This design was run with a modified .lib file in place of the original IHP SG13G2 PDK's. Gate delays, capacitances and power were changed (see the excerpt below), so these are not the results of the original IHP SG13G2. The PDK's .lef, .gds and wire RC files are unchanged.

$ cat src/rtl/imm_alu_sequencer.sv
// rtl/imm_alu_sequencer.sv - hardwired fetch/execute control unit for the immediate-ALU instruction class
module imm_alu_sequencer #(
    parameter int                OP_W        = 5,
    parameter logic [OP_W-1:0]   OP_ADDI     = 5'b01100,
    parameter logic [OP_W-1:0]   OP_ANDI     = 5'b01101,
    parameter logic [OP_W-1:0]   OP_ORI      = 5'b01110,
    parameter logic [OP_W-1:0]   OP_HALT     = 5'b11011,
    parameter logic [OP_W-1:0]   ALU_ADD     = 5'b00011,
    parameter logic [OP_W-1:0]   ALU_AND     = 5'b00101,
    parameter logic [OP_W-1:0]   ALU_OR      = 5'b00110,
    parameter int                MEM_TIMEOUT = 8,
    parameter int                COUNT_W     = 16
) (
    input  logic               Clock,
    input  logic               Clear,
    input  logic               Run,
    input  logic               Mem_ready,
    input  logic [OP_W-1:0]    IR_opcode,
    output logic               PCout,
    output logic               MARin,
    output logic               IncPC,
    output logic               PCin,
    output logic               Read,
    output logic               MDRin,
    output logic               MDRout,
    output logic               IRin,
    output logic               Yin,
    output logic               Zin,
    output logic               Zlowout,
    output logic               Cout,
    output logic               GRA,
    output logic               GRB,
    output logic               Rin,
    output logic               Rout,
    output logic [OP_W-1:0]    operation,
    output logic               Done,
    output logic               Halted,
    output logic [1:0]         Fault,
    output logic [COUNT_W-1:0] Instr_count,
    output logic [3:0]         State_out
);
    localparam int WAIT_W = $clog2(MEM_TIMEOUT + 2);

    typedef enum logic [3:0] {
        S_IDLE  = 4'd0,
        S_T0    = 4'd1,
        S_T1    = 4'd2,
        S_T2    = 4'd3,
        S_T3    = 4'd4,
        S_T4    = 4'd5,
        S_T5    = 4'd6,
        S_HALT  = 4'd7,
        S_FAULT = 4'd8
    } state_t;

    state_t              r_state;
    state_t              w_next;
    logic [WAIT_W-1:0]   r_wait;
    logic [WAIT_W-1:0]   w_wait_inc;
    logic [OP_W-1:0]     r_opcode;
    logic [1:0]          r_fault;
    logic [COUNT_W-1:0]  r_count;
    logic                w_alu_op;
    logic                w_timeout;

    assign w_alu_op   = (IR_opcode == OP_ADDI) || (IR_opcode == OP_ANDI) || (IR_opcode == OP_ORI);
    assign w_wait_inc = r_wait + 1'b1;
    // Ready in the same cycle as the last allowed wait still proceeds to T2.
    assign w_timeout  = (MEM_TIMEOUT != 0) && !Mem_ready && (w_wait_inc == WAIT_W'(MEM_TIMEOUT));

    always_ff @(posedge Clock or posedge Clear) begin
        if (Clear) begin
            r_state  <= S_IDLE;
            r_wait   <= '0;
            r_opcode <= '0;
            r_fault  <= 2'b00;
            r_count  <= '0;
        end else begin
            r_state <= w_next;
            if (r_state == S_T1 && !Mem_ready && !w_timeout) begin
                if (r_wait != '1) begin
                    r_wait <= w_wait_inc;
                end
            end else begin
                r_wait <= '0;
            end
            if (r_state == S_T3) begin
                r_opcode <= IR_opcode;
            end
            if (r_state == S_T1 && w_timeout) begin
                r_fault[0] <= 1'b1;
            end
            if (r_state == S_T3 && !w_alu_op && IR_opcode != OP_HALT) begin
                r_fault[1] <= 1'b1;
            end
            if (r_state == S_T5) begin
                r_count <= r_count + 1'b1;
            end
        end
    end

    always_comb begin
        w_next = r_state;
        case (r_state)
            S_IDLE:  if (Run) w_next = S_T0;
            S_T0:    w_next = S_T1;
            S_T1: begin
                if (Mem_ready)      w_next = S_T2;
                else if (w_timeout) w_next = S_FAULT;
            end
            S_T2:    w_next = S_T3;
            S_T3: begin
                if (w_alu_op)                  w_next = S_T4;
                else if (IR_opcode == OP_HALT) w_next = S_HALT;
                else                           w_next = S_FAULT;
            end
            S_T4:    w_next = S_T5;
            S_T5:    w_next = Run ? S_T0 : S_IDLE;
            S_HALT:  w_next = S_HALT;
            S_FAULT: w_next = S_FAULT;
            default: w_next = S_IDLE;
        endcase
    end

    always_comb begin
        PCout     = 1'b0;
        MARin     = 1'b0;
        IncPC     = 1'b0;
        PCin      = 1'b0;
        Read      = 1'b0;
        MDRin     = 1'b0;
        MDRout    = 1'b0;
        IRin      = 1'b0;
        Yin       = 1'b0;
        Zin       = 1'b0;
        Zlowout   = 1'b0;
        Cout      = 1'b0;
        GRA       = 1'b0;
        GRB       = 1'b0;
        Rin       = 1'b0;
        Rout      = 1'b0;
        operation = '0;
        Done      = 1'b0;
        case (r_state)
            S_T0: begin
                PCout = 1'b1;
                MARin = 1'b1;
                IncPC = 1'b1;
                Zin   = 1'b1;
            end
            S_T1: begin
                Zlowout = 1'b1;
                PCin    = (r_wait == '0);
                Read    = 1'b1;
                MDRin   = 1'b1;
            end
            S_T2: begin
                MDRout = 1'b1;
                IRin   = 1'b1;
            end
            S_T3: begin
                GRB  = w_alu_op;
                Rout = w_alu_op;
                Yin  = w_alu_op;
            end
            S_T4: begin
                Cout = 1'b1;
                Zin  = 1'b1;
                if (r_opcode == OP_ADDI)      operation = ALU_ADD;
                else if (r_opcode == OP_ANDI) operation = ALU_AND;
                else if (r_opcode == OP_ORI)  operation = ALU_OR;
            end
            S_T5: begin
                Zlowout = 1'b1;
                GRA     = 1'b1;
                Rin     = 1'b1;
                Done    = 1'b1;
            end
            default: ;
        endcase
    end

    assign Halted      = (r_state == S_HALT);
    assign Fault       = r_fault;
    assign Instr_count = r_count;
    assign State_out   = r_state;
endmodule

$ cat config.mk
export PLATFORM = ihp-sg13g2
export DESIGN_NAME = imm_alu_sequencer
export DESIGN_NICKNAME = d
export VERILOG_FILES = /design/src/rtl/imm_alu_sequencer.sv
export SDC_FILE = /design/constraint.sdc
export NUM_CORES = 1
export LEC_CHECK = 0
export ABC_AREA = 1
export ABC_CLOCK_PERIOD_IN_PS = 2700
export CAP_MARGIN = 30
export CORE_UTILIZATION = 50
export CTS_CLUSTER_SIZE = 4
export DETAILED_ROUTE_END_ITERATION = 12
export DONT_BUFFER_PORTS = 1
export GPL_TIMING_DRIVEN = 0
export LIB_FILES = /design/modified/sg13g2_stdcell_typ_1p20V_25C.lib
export PLACE_DENSITY = 0.74
export RECOVER_POWER = 50
export REMOVE_ABC_BUFFERS = 1
export SKIP_CTS_REPAIR_TIMING = 1
export SYNTH_ARGS = -nofsm -noshare
export SYNTH_HDL_FRONTEND = slang
export SYNTH_SLANG_ARGS = --single-unit
$ cat constraint.sdc
create_clock -name Clock -period 2.7 [get_ports Clock]
set_clock_uncertainty 0.2 [all_clocks]
set_input_delay 0.135 -clock Clock [delete_from_list [all_inputs] [get_ports Clock]]
set_output_delay 0.135 -clock Clock [all_outputs]
set_load 0.03 [all_outputs]
$ cat ihp-sg13g2_excerpts/config.mk
# From ihp-sg13g2/config.mk (excerpt)
# The design's config.mk overrides what is set with ?=.
export DONT_USE_CELLS += \
sg13g2_lgcp_1 \
sg13g2_sighold \
sg13g2_slgcp_1 \
sg13g2_dfrbp_2
export IO_PLACER_V ?= Metal2
export IO_PLACER_H ?= Metal3
export MIN_ROUTING_LAYER    ?= Metal2
export MAX_ROUTING_LAYER    ?= Metal5
$ cat ihp-sg13g2_excerpts/tech.lef
# From ihp-sg13g2/lef/sg13g2_tech.lef (excerpt)
LAYER Metal1
  TYPE ROUTING ;
  DIRECTION HORIZONTAL ;
  PITCH 0.42 ;
  WIDTH 0.16 ;
END Metal1
LAYER Metal2
  TYPE ROUTING ;
  DIRECTION VERTICAL ;
  PITCH 0.48 ;
  WIDTH 0.20 ;
END Metal2
LAYER Metal3
  TYPE ROUTING ;
  DIRECTION HORIZONTAL ;
  PITCH 0.42 ;
  WIDTH 0.20 ;
END Metal3
LAYER Metal4
  TYPE ROUTING ;
  DIRECTION VERTICAL ;
  PITCH 0.48 ;
  WIDTH 0.20 ;
END Metal4
LAYER Metal5
  TYPE ROUTING ;
  DIRECTION HORIZONTAL ;
  PITCH 0.42 ;
  WIDTH 0.20 ;
END Metal5
# From ihp-sg13g2/lef/sg13g2_stdcell.lef (excerpt)
SITE CoreSite
  CLASS CORE ;
  SIZE 0.48 BY 3.78 ;
END CoreSite
$ cat ihp-sg13g2_excerpts/setRC.tcl
# From ihp-sg13g2/setRC.tcl (excerpt)
# Resistance in kohm and capacitance in pF, per um of wire. Final timing uses extracted values instead.
set_layer_rc -layer Metal2 -resistance 2.53519E-03 -capacitance 1.69121E-04
set_layer_rc -layer Metal3 -resistance 1.54329E-03 -capacitance 1.82832E-04
set_layer_rc -layer Metal4 -resistance 6.31424E-04 -capacitance 1.66454E-04
set_layer_rc -layer Metal5 -resistance 6.84051E-04 -capacitance 8.57431E-05
set_wire_rc -signal -resistance 2.07259E-03 -capacitance 1.73072E-04
set_wire_rc -clock -resistance 2.48603E-03 -capacitance 1.44812E-04
$ cat ihp-sg13g2_excerpts/modified/cells.lib
/* Modified .lib (not the original IHP SG13G2 values) */
/* An excerpt, not the whole library; the values are the modified ones that the flow read. Cells:
   for some kinds of gate, the type with the most total area after synthesis of run 1. Some cells of
   the worst setup path after layout of run 1 are included. Some of that path's arcs have their
   delay table, with only the index points near the path's slews and loads. Further tables are
   examples, with their first few index points only. Everything else is left out. */
/* /design/modified/sg13g2_stdcell_typ_1p20V_25C.lib (modified) */
library (sg13g2_stdcell_typ_1p20V_25C) {
  delay_model : table_lookup;
  capacitive_load_unit (1,pf);
  leakage_power_unit : "1pW";
  time_unit : "1ns";
  voltage_unit : "1V";
  nom_voltage : 1.2;
  power_lut_template (POWER_7x7ds1) {
    variable_1 : input_transition_time;
    variable_2 : total_output_net_capacitance;
  }
  lu_table_template (TIMING_DELAY_7x7ds1) {
    variable_1 : input_net_transition;
    variable_2 : total_output_net_capacitance;
  }
  power_lut_template (passive_POWER_7x1ds1) {
    variable_1 : input_transition_time;
  }
  cell (sg13g2_a21oi_1) {
    area : 9.072;
    cell_leakage_power : 259.863;
    pin (Y) {
      direction : "output";
      function : "!((A1*A2)+B1)";
      timing () {
        related_pin : "A1";
        timing_sense : negative_unate;
        timing_type : combinational;
        cell_rise (TIMING_DELAY_7x7ds1) {
          index_1 ("0.0186, 0.0966");
          index_2 ("0.001, 0.0234");
          values ( \
            "0.0652052, 0.248397", \
            "0.10098, 0.293515" \
          );
        }
      }
    }
    pin (A1) {
      direction : "input";
      capacitance : 0.00235086;
    }
    pin (A2) {
      direction : "input";
      capacitance : 0.0023786;
    }
    pin (B1) {
      direction : "input";
      capacitance : 0.00224507;
    }
  }
  cell (sg13g2_buf_1) {
    area : 7.2576;
    cell_leakage_power : 254.832;
    pin (X) {
      direction : "output";
      function : "A";
      timing () {
        related_pin : "A";
        timing_sense : positive_unate;
        timing_type : combinational;
        cell_rise (TIMING_DELAY_7x7ds1) {
          index_1 ("0.0186, 0.0966");
          index_2 ("0.001, 0.0234, 0.039");
          values ( \
            "0.0745514, 0.172973, 0.238337", \
            "0.124461, 0.223842, 0.289312" \
          );
        }
      }
    }
    pin (A) {
      direction : "input";
      capacitance : 0.00185598;
    }
  }
  cell (sg13g2_dfrbpq_1) {
    area : 48.9888;
    cell_leakage_power : 724.933;
    pin (Q) {
      direction : "output";
      function : "IQ";
      timing () {
        related_pin : "CLK";
        timing_sense : non_unate;
        timing_type : rising_edge;
        cell_rise (TIMING_DELAY_7x7ds1) {
          index_1 ("0.0186, 0.0966");
          index_2 ("0.039, 0.0648");
          values ( \
            "0.384064, 0.488276", \
            "0.439544, 0.543237" \
          );
        }
      }
    }
    pin (CLK) {
      direction : "input";
      capacitance : 0.00271429;
      internal_power () {
        rise_power (passive_POWER_7x1ds1) {
          index_1 ("0.0186, 0.0966, 0.174");
          values ( \
            "0.00817463, 0.00788877, 0.00790831" \
          );
        }
      }
    }
    pin (D) {
      direction : "input";
      capacitance : 0.00139123;
    }
    pin (RESET_B) {
      direction : "input";
      capacitance : 0.00498493;
    }
    ff (IQ,IQN) {
      clear : "RESET_B'";
      clocked_on : "CLK";
      next_state : "D";
    }
  }
  cell (sg13g2_inv_1) {
    area : 5.4432;
    cell_leakage_power : 107.735;
    pin (Y) {
      direction : "output";
      function : "!(A)";
      timing () {
        related_pin : "A";
        timing_sense : negative_unate;
        timing_type : combinational;
        cell_fall (TIMING_DELAY_7x7ds1) {
          index_1 ("0.0186, 0.0966, 0.174");
          index_2 ("0.001, 0.0234, 0.039");
          values ( \
            "0.0260478, 0.0945141, 0.139656", \
            "0.0519863, 0.154384, 0.203681", \
            "0.0660329, 0.198982, 0.256985" \
          );
        }
      }
      internal_power () {
        related_pin : "A";
        rise_power (POWER_7x7ds1) {
          index_1 ("0.0186, 0.0966");
          index_2 ("0.001, 0.0234");
          values ( \
            "0.00151837, 0.00195253", \
            "0.00151792, 0.00171085" \
          );
        }
      }
    }
    pin (A) {
      direction : "input";
      capacitance : 0.0028101;
    }
  }
  cell (sg13g2_nand2_2) {
    area : 10.8864;
    cell_leakage_power : 253.74;
    pin (Y) {
      direction : "output";
      function : "!(A*B)";
      timing () {
        related_pin : "B";
        timing_sense : negative_unate;
        timing_type : combinational;
        cell_fall (TIMING_DELAY_7x7ds1) {
          index_1 ("0.3294, 0.6408");
          index_2 ("0.001, 0.0468, 0.078");
          values ( \
            "0.135528, 0.392927, 0.51489", \
            "0.169181, 0.518444, 0.668186" \
          );
        }
      }
    }
    pin (A) {
      direction : "input";
      capacitance : 0.00397005;
    }
    pin (B) {
      direction : "input";
      capacitance : 0.00405632;
    }
  }
  cell (sg13g2_nand4_1) {
    area : 10.8864;
    pin (Y) {
      direction : "output";
      function : "!(A*B*C*D)";
      timing () {
        related_pin : "A";
        timing_sense : negative_unate;
        timing_type : combinational;
        cell_fall (TIMING_DELAY_7x7ds1) {
          index_1 ("0.174, 0.3294");
          index_2 ("0.001, 0.0234, 0.039");
          values ( \
            "0.15764, 0.469255, 0.661049", \
            "0.198501, 0.562377, 0.763713" \
          );
        }
      }
    }
    pin (A) {
      direction : "input";
      capacitance : 0.00203843;
    }
    pin (B) {
      direction : "input";
      capacitance : 0.00213734;
    }
    pin (C) {
      direction : "input";
      capacitance : 0.00215064;
    }
    pin (D) {
      direction : "input";
      capacitance : 0.00212953;
    }
  }
  cell (sg13g2_nor2_1) {
    area : 7.2576;
    cell_leakage_power : 188.236;
    pin (Y) {
      direction : "output";
      function : "!(A+B)";
      timing () {
        related_pin : "B";
        timing_sense : negative_unate;
        timing_type : combinational;
        cell_rise (TIMING_DELAY_7x7ds1) {
          index_1 ("0.0186, 0.0966, 0.174, 0.3294");
          index_2 ("0.001, 0.0234, 0.039");
          values ( \
            "0.0361526, 0.171242, 0.263137", \
            "0.0594847, 0.207252, 0.299249", \
            "0.0720877, 0.241178, 0.334488", \
            "0.0892873, 0.300763, 0.40372" \
          );
        }
      }
      internal_power () {
        related_pin : "B";
        rise_power (POWER_7x7ds1) {
          index_1 ("0.0186, 0.0966, 0.174");
          index_2 ("0.001, 0.0234, 0.039");
          values ( \
            "0.00191086, 0.00226826, 0.00227041", \
            "0.0018395, 0.00205158, 0.00208197", \
            "0.00197131, 0.00203266, 0.00204895" \
          );
        }
      }
    }
    pin (A) {
      direction : "input";
      capacitance : 0.00212848;
    }
    pin (B) {
      direction : "input";
      capacitance : 0.00204334;
    }
  }
  cell (sg13g2_o21ai_1) {
    area : 9.072;
    cell_leakage_power : 311.534;
    pin (Y) {
      direction : "output";
      function : "!((A1+A2)*B1)";
      timing () {
        related_pin : "A1";
        timing_sense : negative_unate;
        timing_type : combinational;
        cell_rise (TIMING_DELAY_7x7ds1) {
          index_1 ("0.0186, 0.0966");
          index_2 ("0.001, 0.0234, 0.039");
          values ( \
            "0.0962518, 0.322023, 0.476617", \
            "0.137302, 0.368686, 0.523688" \
          );
        }
      }
    }
    pin (A1) {
      direction : "input";
      capacitance : 0.00279839;
    }
    pin (A2) {
      direction : "input";
      capacitance : 0.0027727;
    }
    pin (B1) {
      direction : "input";
      capacitance : 0.00266399;
    }
  }
  cell (sg13g2_or2_1) {
    area : 9.072;
    cell_leakage_power : 180.385;
    pin (X) {
      direction : "output";
      function : "(A+B)";
      timing () {
        related_pin : "A";
        timing_sense : positive_unate;
        timing_type : combinational;
        cell_rise (TIMING_DELAY_7x7ds1) {
          index_1 ("0.0186, 0.0966");
          index_2 ("0.001, 0.0234");
          values ( \
            "0.064258, 0.139469", \
            "0.106625, 0.182432" \
          );
        }
      }
    }
    pin (A) {
      direction : "input";
      capacitance : 0.00180219;
    }
    pin (B) {
      direction : "input";
      capacitance : 0.0016769;
    }
  }
  cell (sg13g2_tielo) {
    area : 7.2576;
    cell_leakage_power : 129.001;
    pin (L_LO) {
      direction : "output";
      function : "0";
    }
  }
  cell (sg13g2_xnor2_1) {
    area : 14.5152;
    cell_leakage_power : 409.011;
    pin (Y) {
      direction : "output";
      function : "!(A^B)";
      timing () {
        related_pin : "A";
        timing_sense : non_unate;
        timing_type : combinational;
        cell_rise (TIMING_DELAY_7x7ds1) {
          index_1 ("0.0186, 0.0966");
          index_2 ("0.001, 0.0234");
          values ( \
            "0.069083, 0.236747", \
            "0.104061, 0.2776" \
          );
        }
      }
    }
    pin (A) {
      direction : "input";
      capacitance : 0.00393525;
    }
    pin (B) {
      direction : "input";
      capacitance : 0.00356182;
    }
  }
}
Results with the modified .lib:
# Cells and area after synthesis of run 1, for the excerpt's cell types
# cell count area_um2
set synth_cell_usage {}
lappend synth_cell_usage {dfrbpq_1 31 1518.7}
lappend synth_cell_usage {nor2_1 37 268.5}
lappend synth_cell_usage {inv_1 40 217.7}
lappend synth_cell_usage {xnor2_1 11 159.7}
lappend synth_cell_usage {nand2_2 10 108.9}
lappend synth_cell_usage {a21oi_1 11 99.8}
lappend synth_cell_usage {buf_1 10 72.6}
lappend synth_cell_usage {nand4_1 2 21.8}
lappend synth_cell_usage {o21ai_1 1 9.1}
lappend synth_cell_usage {or2_1 1 9.1}
lappend synth_cell_usage {tielo 1 7.3}
lappend synth_cell_usage {{types not in the excerpt (13)} 45 464.5}
lappend synth_cell_usage {{all cells} 200 2957.5}

# Cell delays on the worst setup path of the routed design of run 1
# With extracted wires. A load is pins plus wire; the timer also models wire resistance, so a delay can differ from the table's value at that load.
dict set report layout_launch {
  path_type {flip-flop to output port}
  launch_clk_at_ns 0.3371
}
# cell pins edges wire_delay_in_ns input_slew_ns output_load_pF arc_delay_ns
set layout_path_arcs {}
lappend layout_path_arcs {dfrbpq_1 {CLK -> Q} {rise -> rise} 0.0000 0.0565 0.0563 0.4802}
lappend layout_path_arcs {nand2_2 {B -> Y} {rise -> fall} 0.0006 0.3367 0.0141 0.2107}
lappend layout_path_arcs {nor2_1 {B -> Y} {fall -> rise} 0.0002 0.1365 0.0082 0.1173}
lappend layout_path_arcs {inv_1 {A -> Y} {rise -> fall} 0.0001 0.1024 0.0050 0.0718}
lappend layout_path_arcs {nor2_1 {B -> Y} {fall -> rise} 0.0000 0.0474 0.0356 0.2560}
lappend layout_path_arcs {nand4_1 {A -> Y} {rise -> fall} 0.0000 0.3252 0.0111 0.3603}
lappend layout_path_arcs {nor2_1 {B -> Y} {fall -> rise} 0.0002 0.2986 0.0361 0.3707}
dict set report layout_capture {
  arrival_time_ns 2.2061
  required_time_ns 2.3650
  path_slack_ns 0.1589
}

Results with the modified .lib:
==> results of run 1 <==
-- synth_stat cells --
cell	n
inv_4	1
nand2_1	13
xor2_1	1
a21oi_1	11
nor4_2	4
xnor2_1	11
nand3_1	4
nor2_2	2
nand2_2	10
inv_2	2
nor2b_1	4
o21ai_1	1
inv_1	40
or2_1	1
nor3_1	8
tielo	1
dfrbpq_1	31
buf_2	1
nor3_2	2
nor2_1	37
nor4_1	2
buf_1	10
nand4_1	2
a21o_1	1
-- kinds of logic after synthesis --
kind of cell / count (synthesis) / synth area share [%]
simple gates: 89 / 27.4
compound gates: 13 / 4.11
flops: 31 / 51.3
buf+inv: 54 / 11.0
other cells: 1 / 0.245
xor+xnor: 12 / 5.89
-- power by group --
group	internal, W	switching, W
Sequential	0.000539	0.0000952
Clock	0.0000953	0.0000976
Combinational	0.0000742	0.000191
-- worst max-delay path, delay by kind of cell, from the launching register on --
kind / cells / cell delay, ns
and+or+nand+nor: 5 / 1.32
DFF: 1 / 0.48
buffers and inverters: 1 / 0.07
-- cell type report --
type	count	area, µm²
fill	299	2300
inverter	43	243
sequential	31	1520
tie	2	14.5
clock buffer	9	131
multi-input combinational	114	1110
timing repair buffer	14	165
clock inverter	1	5.44
-- registers in the layout (all words and copies together), names as in the netlist --
register,count
r_wait,4
r_opcode,5
Instr_count,16
Fault,2
State_out,4
-- path summary, 6_finish.rpt --
check                                           end  slack (ns)  cells after the start
hold / removal             State_out[3]$_DFFE_PP0P_       -0.05                      5
setup reg to reg           State_out[0]$_DFFE_PP0P_        0.30                      6
setup / recovery                       operation[1]        0.16                      6
max in group asynchronous     r_wait[2]$_DFFE_PP0P_        1.40                      4
min in group asynchronous     r_wait[1]$_DFFE_PP0P_        0.01                      2
hold reg to reg               r_wait[3]$_DFFE_PP0P_        0.24                      2
-- routing by layer --
metal	GRT usage [%]	wire length, µm
Metal3	8.23	1980
Metal4	0.193	121
Metal5	0	0
Metal2	17.5	3120
-- through the flow --
stage               instance area (µm²)  power (W)  utilization, %
detailed placement                 2930   0.000901            53.5
finish                             3180    0.00109            58.1
CTS                                3070    0.00109            56.0
global placement                   2880   0.000886            52.6
floorplan                          2880   0.000833               -
global route                       3180    0.00117            58.1
==> metrics.md, run 1 <==
| Metric | Value |
|---|---|
| Detailed-route DRC error count | `0` |
| MaxCap Viol Count | `0` |
| CTS Sinks | `31` |
| First-pass DRT Iterations | `4` |
| CP most frequent cell | `nor2_1` |
| Post-Syn Instances | `200` |
| Final net count | `224` |
| TritonCTS Buffers | `9` |
| Seq/Total Area, Yosys | `51.3%` |
| Die area | `0.0125 mm²` |
| First DRT Iteration DRCs | `79` |
| GR Util All Layers | `under 10%` |
| Worst skew pair latency | `0.34 ns` |
| TAP cells | `0` |
| Row count | `19` |
| Beginning of the critical path | `State_out[2]$_DFFE_PP0P_` |
| Highest-count cells in the layout ignoring fill and taps | `41 x inv_1, 37 x nor2_1, 31 x dfrbpq_1` |
| Hold Violations, Final | `2` |
| Max Transition Viols Final | `0` |
| Top-Level Pins | `between 50 and 60` |
| Worst slew pin tran | `roughly 1.2 ns` |
| Setup crit end kind | `primary output` |
| Biggest cell delay along the critical path | `roughly 0.48 ns` |
| Top achievable clock speed | `a little under 0.4 GHz` |
| HPWL reported at the end of detailed placement | `between 4000 and 5000 µm` |
| Wire length per cell after detailed routing | `24.4 µm` |
| Die Wd | `around 110 µm` |
| Share of layout cells above drive strength 1 | `roughly 14%` |
| Commonest non-fill, non-tap cell in the layout | `inv_1` |
| R2r startpoint | `State_out[1]$_DFFE_PP0P_` |
| Vias in the first global route | `1184` |
| Failing checks | `hold timing` |
| Yosys top cell area share | `between 50% and 60%` |
| CTS clock-pin slew for the worst setup and hold paths | `about 0.060 ns` |
| Crit start category | `flop` |
| Placed Instances | `between 150 and 200` |
| # H-tree levels | `3` |
| Largest net degree at the start of global routing | `11` |
| IR Drop Worst-Case VDD | `a little under 4000 µV` |
| Hold slack | `-0.0454 ns` |
| Synth area leaders | `dfrbpq_1 51%, nor2_1 9.1%, inv_1 7.4%` |
| Critical path class | `flop to primary output` |
| Final Critical Period | `2.54 ns` |
| Final Instance Count excl. Fillers | `roughly 210` |
| Initial antenna violation count | `0` |
| Worst slack at placement | `0.356 ns` |
| Routed WL | `~5200 µm` |
| Tcrit/Tclk final | `a little over nine tenths` |
| Area growth syn-to-layout | `7.67%` |
| Synth unique cells | `24` |
| Crit-path cells | `nand2_2 -> nor2_1 -> inv_1 -> nor2_1 -> nand4_1 -> nor2_1` |
| Worst-path cell with the longest stage delay | `dfrbpq_1` |
| Core area | `roughly 0.0055 mm²` |
| RSZ-0062 raised after global routing | `yes` |
| CP max FO | `6` |
| Hold Path Origin | `Run` |
| CTS tree | `done` |
| Worst EP required | `approximately 2.4 ns` |
| Slew margin rel. | `between 50% and 60%` |
| Status | `finished with violations` |
| First-pass GRT wire length | `approximately 8000 µm` |
| Finish-stage setup viols | `0` |
| Hold Path Class | `primary input to flop` |
| DRT antenna net count | `0` |
| Avg Inst Size Synth | `approximately 15 µm²` |
| Synth Warn # | `1` |
| Mapped Area | `0.00296 mm²` |
| P_leak | `337 nW` |
| Initial cell density of the core | `between 50 and 60%` |
| Clock root buffer master | `buf_4` |
| Routed vias | `about 1200` |
| Largest area contributor in the netlist | `dfrbpq_1` |
| Port buffer count | `0` |
| PD cells | `between 300 and 400 mW/mm²` |
| Pins over their fanout limit | `0` |
| Die Ht | `between 100 and 150 µm` |
| GR Overflow Total | `0` |
| Final worst setup slack | `between 0.15 and 0.2 ns` |
| Clock buffer depth | `2` |
| Routability cong. | `0.488` |
| Seq cells post-synth | `31` |
| Drt via density | `roughly 5.7` |
| # diodes | `0` |
| Final setup TNS | `0 ns` |
| Data arrival, critical path | `~2.2 ns` |
(Power assumes the default switching activity.)
==> run 2: changes to the inputs <==
--- a/config.mk
+++ b/config.mk
@@ -8,13 +8,13 @@
 export ABC_AREA = 1
 export ABC_CLOCK_PERIOD_IN_PS = 2700
 export CAP_MARGIN = 30
-export CORE_UTILIZATION = 50
+export CORE_UTILIZATION = 65
 export CTS_CLUSTER_SIZE = 4
 export DETAILED_ROUTE_END_ITERATION = 12
 export DONT_BUFFER_PORTS = 1
 export GPL_TIMING_DRIVEN = 0
 export LIB_FILES = /design/modified/sg13g2_stdcell_typ_1p20V_25C.lib
-export PLACE_DENSITY = 0.74
+export PLACE_DENSITY = 0.91
 export RECOVER_POWER = 50
 export REMOVE_ABC_BUFFERS = 1
 export SKIP_CTS_REPAIR_TIMING = 1
Results with the modified .lib:
==> metrics.md, run 2 (synthesis gave the netlist of run 1 again) <==
| Metric | Value |
|---|---|
| Status | `completed` |
| First DRT Iteration DRCs | `120 (+52%)` |
| Initial antenna violation count | `0 (unchanged)` |
| Post-DP Area | `0.00293 mm² (-0.25%)` |
| PD cells | `336 mW/mm² (-2.1%)` |
| Detailed-route DRC error count | `0 (unchanged)` |
| DRT antenna net count | `0 (unchanged)` |
| Routability cong. | `0.514 (+5.3%)` |
| Initial cell density of the core | `69.0% (+15 points)` |
| Max reg flops | `16 (unchanged)` |
| TAP cells | `0 (unchanged)` |
| Setup crit end kind | `primary output` |
| MaxCap Viol Count | `0 (unchanged)` |
| CP max FO | `6 (unchanged)` |
| CTS clock-pin slew for the worst setup and hold paths | `0.08 ns (+0.02 ns)` |
| Die Wd | `102 µm (-8.4%)` |
| Wire length per cell after detailed routing | `25.7 µm (+5.3%)` |
| First-pass GRT wire length | `8300 µm (+3.8%)` |
| Hold Path Class | `flop to flop` |
| Worst skew pair latency | `0.38 ns (+0.04 ns)` |
| Routed vias | `1279 (+4.8%)` |
| R2r startpoint | `State_out[1]$_DFFE_PP0P_` |
| CTS Sinks | `31 (unchanged)` |
| Tcrit/Tclk final | `93.0% (-1.1 points)` |
| Slew margin rel. | `50.2% (-1.5 points)` |
| GR Overflow Total | `0 (unchanged)` |
| # diodes | `0 (unchanged)` |
| First-pass DRT Iterations | `4 (unchanged)` |
| Data arrival, critical path | `2.18 ns (-0.03 ns)` |
| CTS tree | `done` |
| Drt via density | `5.95 (+4.3%)` |
| Area growth syn-to-layout | `6.81%` |
| Top achievable clock speed | `0.398 GHz (+1.2%)` |
| Worst slew pin tran | `1.25 ns (+0.0387 ns)` |
| FILL cells | `176 (-41%)` |
| Highest-count cells in the layout ignoring fill and taps | `41 x inv_1, 36 x nor2_1, 29 x dfrbpq_1` |
| Die area | `0.0105 mm² (-16%)` |
| Crit start category | `flop` |
| Row count | `17 (-2)` |
| Final net count | `225 (+0.45%)` |
| Finish-stage setup viols | `0 (unchanged)` |
| Hold Violations, Final | `0 (-2)` |
| Clock root buffer master | `buf_2` |
| P_leak | `186 nW (-45%)` |
| Final instance area | `0.00316 mm² (-0.80%)` |
| HPWL reported at the end of detailed placement | `4240 µm (+0.55%)` |
| Worst EP required | `2.37 ns (about the same)` |
| Hold slack | `0.247 ns (+0.292 ns)` |
| Clock buffer depth | `2 (unchanged)` |
| Top-Level Pins | `54 (unchanged)` |
| Core area | `0.00429 mm² (-22%)` |
| Commonest non-fill, non-tap cell in the layout | `inv_1` |
| Beginning of the critical path | `State_out[2]$_DFFE_PP0P_` |
| GR Util All Layers | `7.55% (+1.4 points)` |
| Vias in the first global route | `1240 (+4.7%)` |
| Routed WL | `5520 µm (+5.8%)` |
| TritonCTS Buffers | `9 (unchanged)` |
| R2r setup slk | `0.33 ns (+0.03 ns)` |
| Die Ht | `102 µm (-8.4%)` |
| Max Transition Viols Final | `0 (unchanged)` |
| Share of layout cells above drive strength 1 | `15.3% (+1.3 points)` |
| # H-tree levels | `3 (unchanged)` |
| Pins over their fanout limit | `0 (unchanged)` |
| Final Critical Period | `2.51 ns (-0.0297 ns)` |
| Largest net degree at the start of global routing | `11 (unchanged)` |
| Hold Path Origin | `r_opcode[3]$_DFFE_PP0P_` |
| Critical path class | `flop to primary output` |
| Port buffer count | `0 (unchanged)` |
| IR Drop Worst-Case VDD | `3720 µV (-5.8%)` |
[run 2: worst max-delay path, cell delays in order, from the launching register on]
cell and delay (ns):
dfrbpq_2 0.41, nand2_2 0.16, nor2_1 0.11, inv_1 0.08, nor2_1 0.28, nand4_1 0.37
buf_1 0.22, nor2_2 0.17
[run 2: area by class of cell]
class / instances / area, µm² / share of cell area (%)
Tie cell: 2 / 14.5 / 0.460
Clock buffer: 9 / 81.6 / 2.58
Inverter: 43 / 243 / 7.70
Timing Repair Buffer: 15 / 181 / 5.74
Sequential cell: 31 / 1520 / 48.2
Clock inverter: 1 / 5.44 / 0.172
Multi-Input combinational cell: 114 / 1110 / 35.2
[run 2: final timing paths]
| kind | endpoint | cells after the start |
|---|---|---|
| max in group asynchronous | Instr_count[6]$_DFFE_PP0P_ | 4 |
| setup reg to reg | State_out[0]$_DFFE_PP0P_ | 6 |
| setup / recovery | operation[0] | 7 |
| hold reg to reg | r_opcode[3]$_DFFE_PP0P_ | 2 |
| hold / removal | r_opcode[3]$_DFFE_PP0P_ | 2 |
| min in group asynchronous | r_wait[1]$_DFFE_PP0P_ | 2 |
[run 2: metal layers]
layer	wire length (µm)	global-route usage [%]	share of wire, %	vias up
Metal1	-	-	-	654
Metal2	2980	20.4	54	564
Metal3	2160	10.8	39	57
Metal4	351	0.466	6.4	4
Metal5	23	0	0.42	-
[run 2: power breakdown]
part | total [W] | internal, W | switching, W
logic | 0.000277 | 0.0000743 | 0.000203
clock network | 0.000153 | 0.0000517 | 0.000101
registers | 0.000631 | 0.000538 | 0.0000931
total | 0.00106 | 0.000664 | 0.000397
[run 2: through the flow]
stage | power, W | worst slack (ns) | std cells | TNS, ns | utilization (%)
after global placement | 0.000881 | 0.427 | 190 | 0 | 67.2
after CTS | 0.00105 | 0.0845 | 206 | 0 | 70.3
final | 0.00106 | 0.189 | 215 | 0 | 73.7
after floorplan | 0.000833 | 0.670 | 190 | 0 | -
after detailed placement | 0.000904 | 0.376 | 196 | 0 | 68.3
after global routing | 0.00113 | -0.0461 | 215 | -0.149 | 73.7
==> run 3: changes to the inputs <==
--- a/config.mk
+++ b/config.mk
@@ -6,15 +6,16 @@
 export NUM_CORES = 1
 export LEC_CHECK = 0
 export ABC_AREA = 1
-export ABC_CLOCK_PERIOD_IN_PS = 2700
+export ABC_CLOCK_PERIOD_IN_PS = 2400
 export CAP_MARGIN = 30
-export CORE_UTILIZATION = 65
+export CORE_UTILIZATION = 63
+export CTS_BUF_LIST = sg13g2_buf_4
 export CTS_CLUSTER_SIZE = 4
 export DETAILED_ROUTE_END_ITERATION = 12
 export DONT_BUFFER_PORTS = 1
 export GPL_TIMING_DRIVEN = 0
 export LIB_FILES = /design/modified/sg13g2_stdcell_typ_1p20V_25C.lib
-export PLACE_DENSITY = 0.91
+export PLACE_DENSITY = 0.89
 export RECOVER_POWER = 50
 export REMOVE_ABC_BUFFERS = 1
 export SKIP_CTS_REPAIR_TIMING = 1
==> constraint.sdc (replaced) <==
create_clock -name Clock -period 2.4 [get_ports Clock]
set_clock_uncertainty 0.2 [all_clocks]
set_input_delay 0.12 -clock Clock [delete_from_list [all_inputs] [get_ports Clock]]
set_output_delay 0.12 -clock Clock [all_outputs]
set_load 0.03 [all_outputs]
Results with the modified .lib:
==> metrics.md, run 3 (synthesis gave the netlist of run 1 again) <==
| Metric | Value |
|---|---|
| Core area | `0.00438 mm² (+2.2%)` |
| Final net count | `225 (unchanged)` |
| Highest-count cells in the layout ignoring fill and taps | `39 x inv_1, 34 x nor2_1, 28 x dfrbpq_1` |
| Final Critical Period | `approximately 2.2 ns` |
| Die area | `0.0107 mm² (+2.1%)` |
| Routed vias | `1277 (-0.16%)` |
| Drt via density | `5.94 (-0.16%)` |
| Worst EP required | `2.08 ns (-0.29 ns)` |
| Port buffer count | `0 (unchanged)` |
| Row count | `17 (unchanged)` |
| CTS clock-pin slew for the worst setup and hold paths | `0.06 ns (-0.02 ns)` |
| Reg2reg end | `Instr_count[12]$_DFFE_PP0P_` |
| Pins over their fanout limit | `0 (unchanged)` |
| Final setup TNS | `0 ns (unchanged)` |
| Finish-stage setup viols | `0 (unchanged)` |
| Commonest non-fill, non-tap cell in the layout | `inv_1` |
| Routability cong. | `0.474 (-7.9%)` |
| Die Ht | `104 µm (+1.0%)` |
| Area growth syn-to-layout | `8.59%` |
| Vias in the first global route | `1201 (-3.1%)` |
| P_leak | `190 nW (+2.3%)` |
| Data arrival, critical path | `1.91 ns (-0.27 ns)` |
| GR Util All Layers | `7.11% (-0.44 points)` |
| Wire length per cell after detailed routing | `24.9 µm (-2.9%)` |
| CTS Sinks | `31 (unchanged)` |
| Critical path class | `flop to primary output` |
| Worst Reg-to-Reg Cells | `7 (+1)` |
| Status | `completed` |
| CP max FO | `8 (+2)` |
| Initial cell density of the core | `67.5% (-1.5 points)` |
| Worst slew pin tran | `1.22 ns (-0.0338 ns)` |
| Detailed-route DRC error count | `0 (unchanged)` |
| Max reg flops | `16 (unchanged)` |
| # diodes | `0 (unchanged)` |
| Top achievable clock speed | `approximately 0.45 GHz` |
| PD cells | `385 mW/mm² (+15%)` |
| TAP cells | `0 (unchanged)` |
| Setup crit end kind | `primary output` |
| HPWL reported at the end of detailed placement | `4180 µm (-1.4%)` |
| First-pass DRT Iterations | `4 (unchanged)` |
| Clock buffer depth | `2 (unchanged)` |
| Slew margin rel. | `51.5% (+1.3 points)` |
| Top-Level Pins | `54 (unchanged)` |
| Worst slack at placement | `0.105 ns (-0.271 ns)` |
| Max Transition Viols Final | `0 (unchanged)` |
| First-pass GRT wire length | `7940 µm (-4.3%)` |
| CTS tree | `done` |
| Clock root buffer master | `buf_4` |
| R2r startpoint | `State_out[1]$_DFFE_PP0P_` |
| GR Overflow Total | `0 (unchanged)` |
| Hold Violations, Final | `0 (unchanged)` |
| R2r setup slk | `0.22 ns (-0.11 ns)` |
| IR Drop Worst-Case VDD | `3580 µV (-3.7%)` |
| Worst skew pair latency | `0.33 ns (-0.05 ns)` |
| Tcrit/Tclk final | `a little over 90%` |
| MaxCap Viol Count | `0 (unchanged)` |
| Final worst setup slack | `0.170 ns (-0.0184 ns)` |
| Final Instance Count excl. Fillers | `215 (unchanged)` |
| RSZ-0062 raised after global routing | `no` |
| Initial antenna violation count | `0 (unchanged)` |
| # H-tree levels | `3 (unchanged)` |
| Hold Path Class | `primary input to async pin` |
| Routed WL | `5360 µm (-2.9%)` |
| Beginning of the critical path | `State_out[1]$_DFFE_PP0P_` |
| Crit start category | `flop` |
| Die Wd | `104 µm (+1.0%)` |
| Placed Instances | `197 (+0.51%)` |
| Largest net degree at the start of global routing | `11 (unchanged)` |
| Share of layout cells above drive strength 1 | `17.7% (+2.3 points)` |
| TritonCTS Buffers | `9 (unchanged)` |
| DRT antenna net count | `0 (unchanged)` |
| Worst setup endpoint | `GRB` |
| First DRT Iteration DRCs | `101 (-16%)` |
## run 3: cell types whose count changed in the layout (fill, tap and decap cells not counted), sizes merged
| cell | previous run | this run |
|---|---|---|
| buf | 16 | 17 |
| dlygate4sd3 | 8 | 7 |
## run 3: worst min-delay path by stage
stage	endpoint	cells after the start	slack, ns
floorplan	r_opcode[3]$_DFFE_PP0P_	2	0.07
detailed placement	r_opcode[1]$_DFFE_PP0P_	2	0.09
global placement	r_opcode[4]$_DFFE_PP0P_	2	0.08
CTS	r_opcode[1]$_DFFE_PP0P_	2	-0.28
finish	r_wait[0]$_DFFE_PP0P_	2	0.01
global route	r_wait[0]$_DFFE_PP0P_	2	0.02
## run 3: per-layer routing
metal	global-route usage (%)	wire length, µm	up-vias	share of wire (%)
Metal1	-	-	654	-
Metal2	20.4	2980	566	56
Metal3	9.53	2100	57	39
Metal4	0	273	0	5.1
Metal5	0	0	-	0
## run 3: metrics by stage
step                      hold slack, ns  utilization [%]  total power (W)  area [µm²]
after detailed placement          0.0872             67.0          0.00101        2930
final                             0.0144             73.3          0.00124        3210
after CTS                         -0.277             70.1          0.00123        3070
after floorplan                   0.0730                -         0.000937        2880
after global placement            0.0785             65.8         0.000991        2880
after global routing              0.0154             73.3          0.00131        3210
## run 3: layout make-up
type / count / area (µm²)
fillers: 191 / 1170
tie cells: 2 / 14.5
inverters: 43 / 247
flip-flops and latches: 31 / 1520
clock inverters: 1 / 5.44
repair buffers: 15 / 172
multi-input cells: 114 / 1120
clock buffers: 9 / 131
## run 3: power breakdown
part           switching, W  internal [W]
sequential         0.000105      0.000610
clock              0.000111      0.000107
combinational      0.000221     0.0000836
## run 3: worst max-delay path: stages, from the launching register on
cell and delay, ns:
dfrbpq_1 0.45, nor2_1 0.16, inv_1 0.09, nor2_1 0.10
buf_1 0.24, nand2_1 0.22, inv_2 0.32
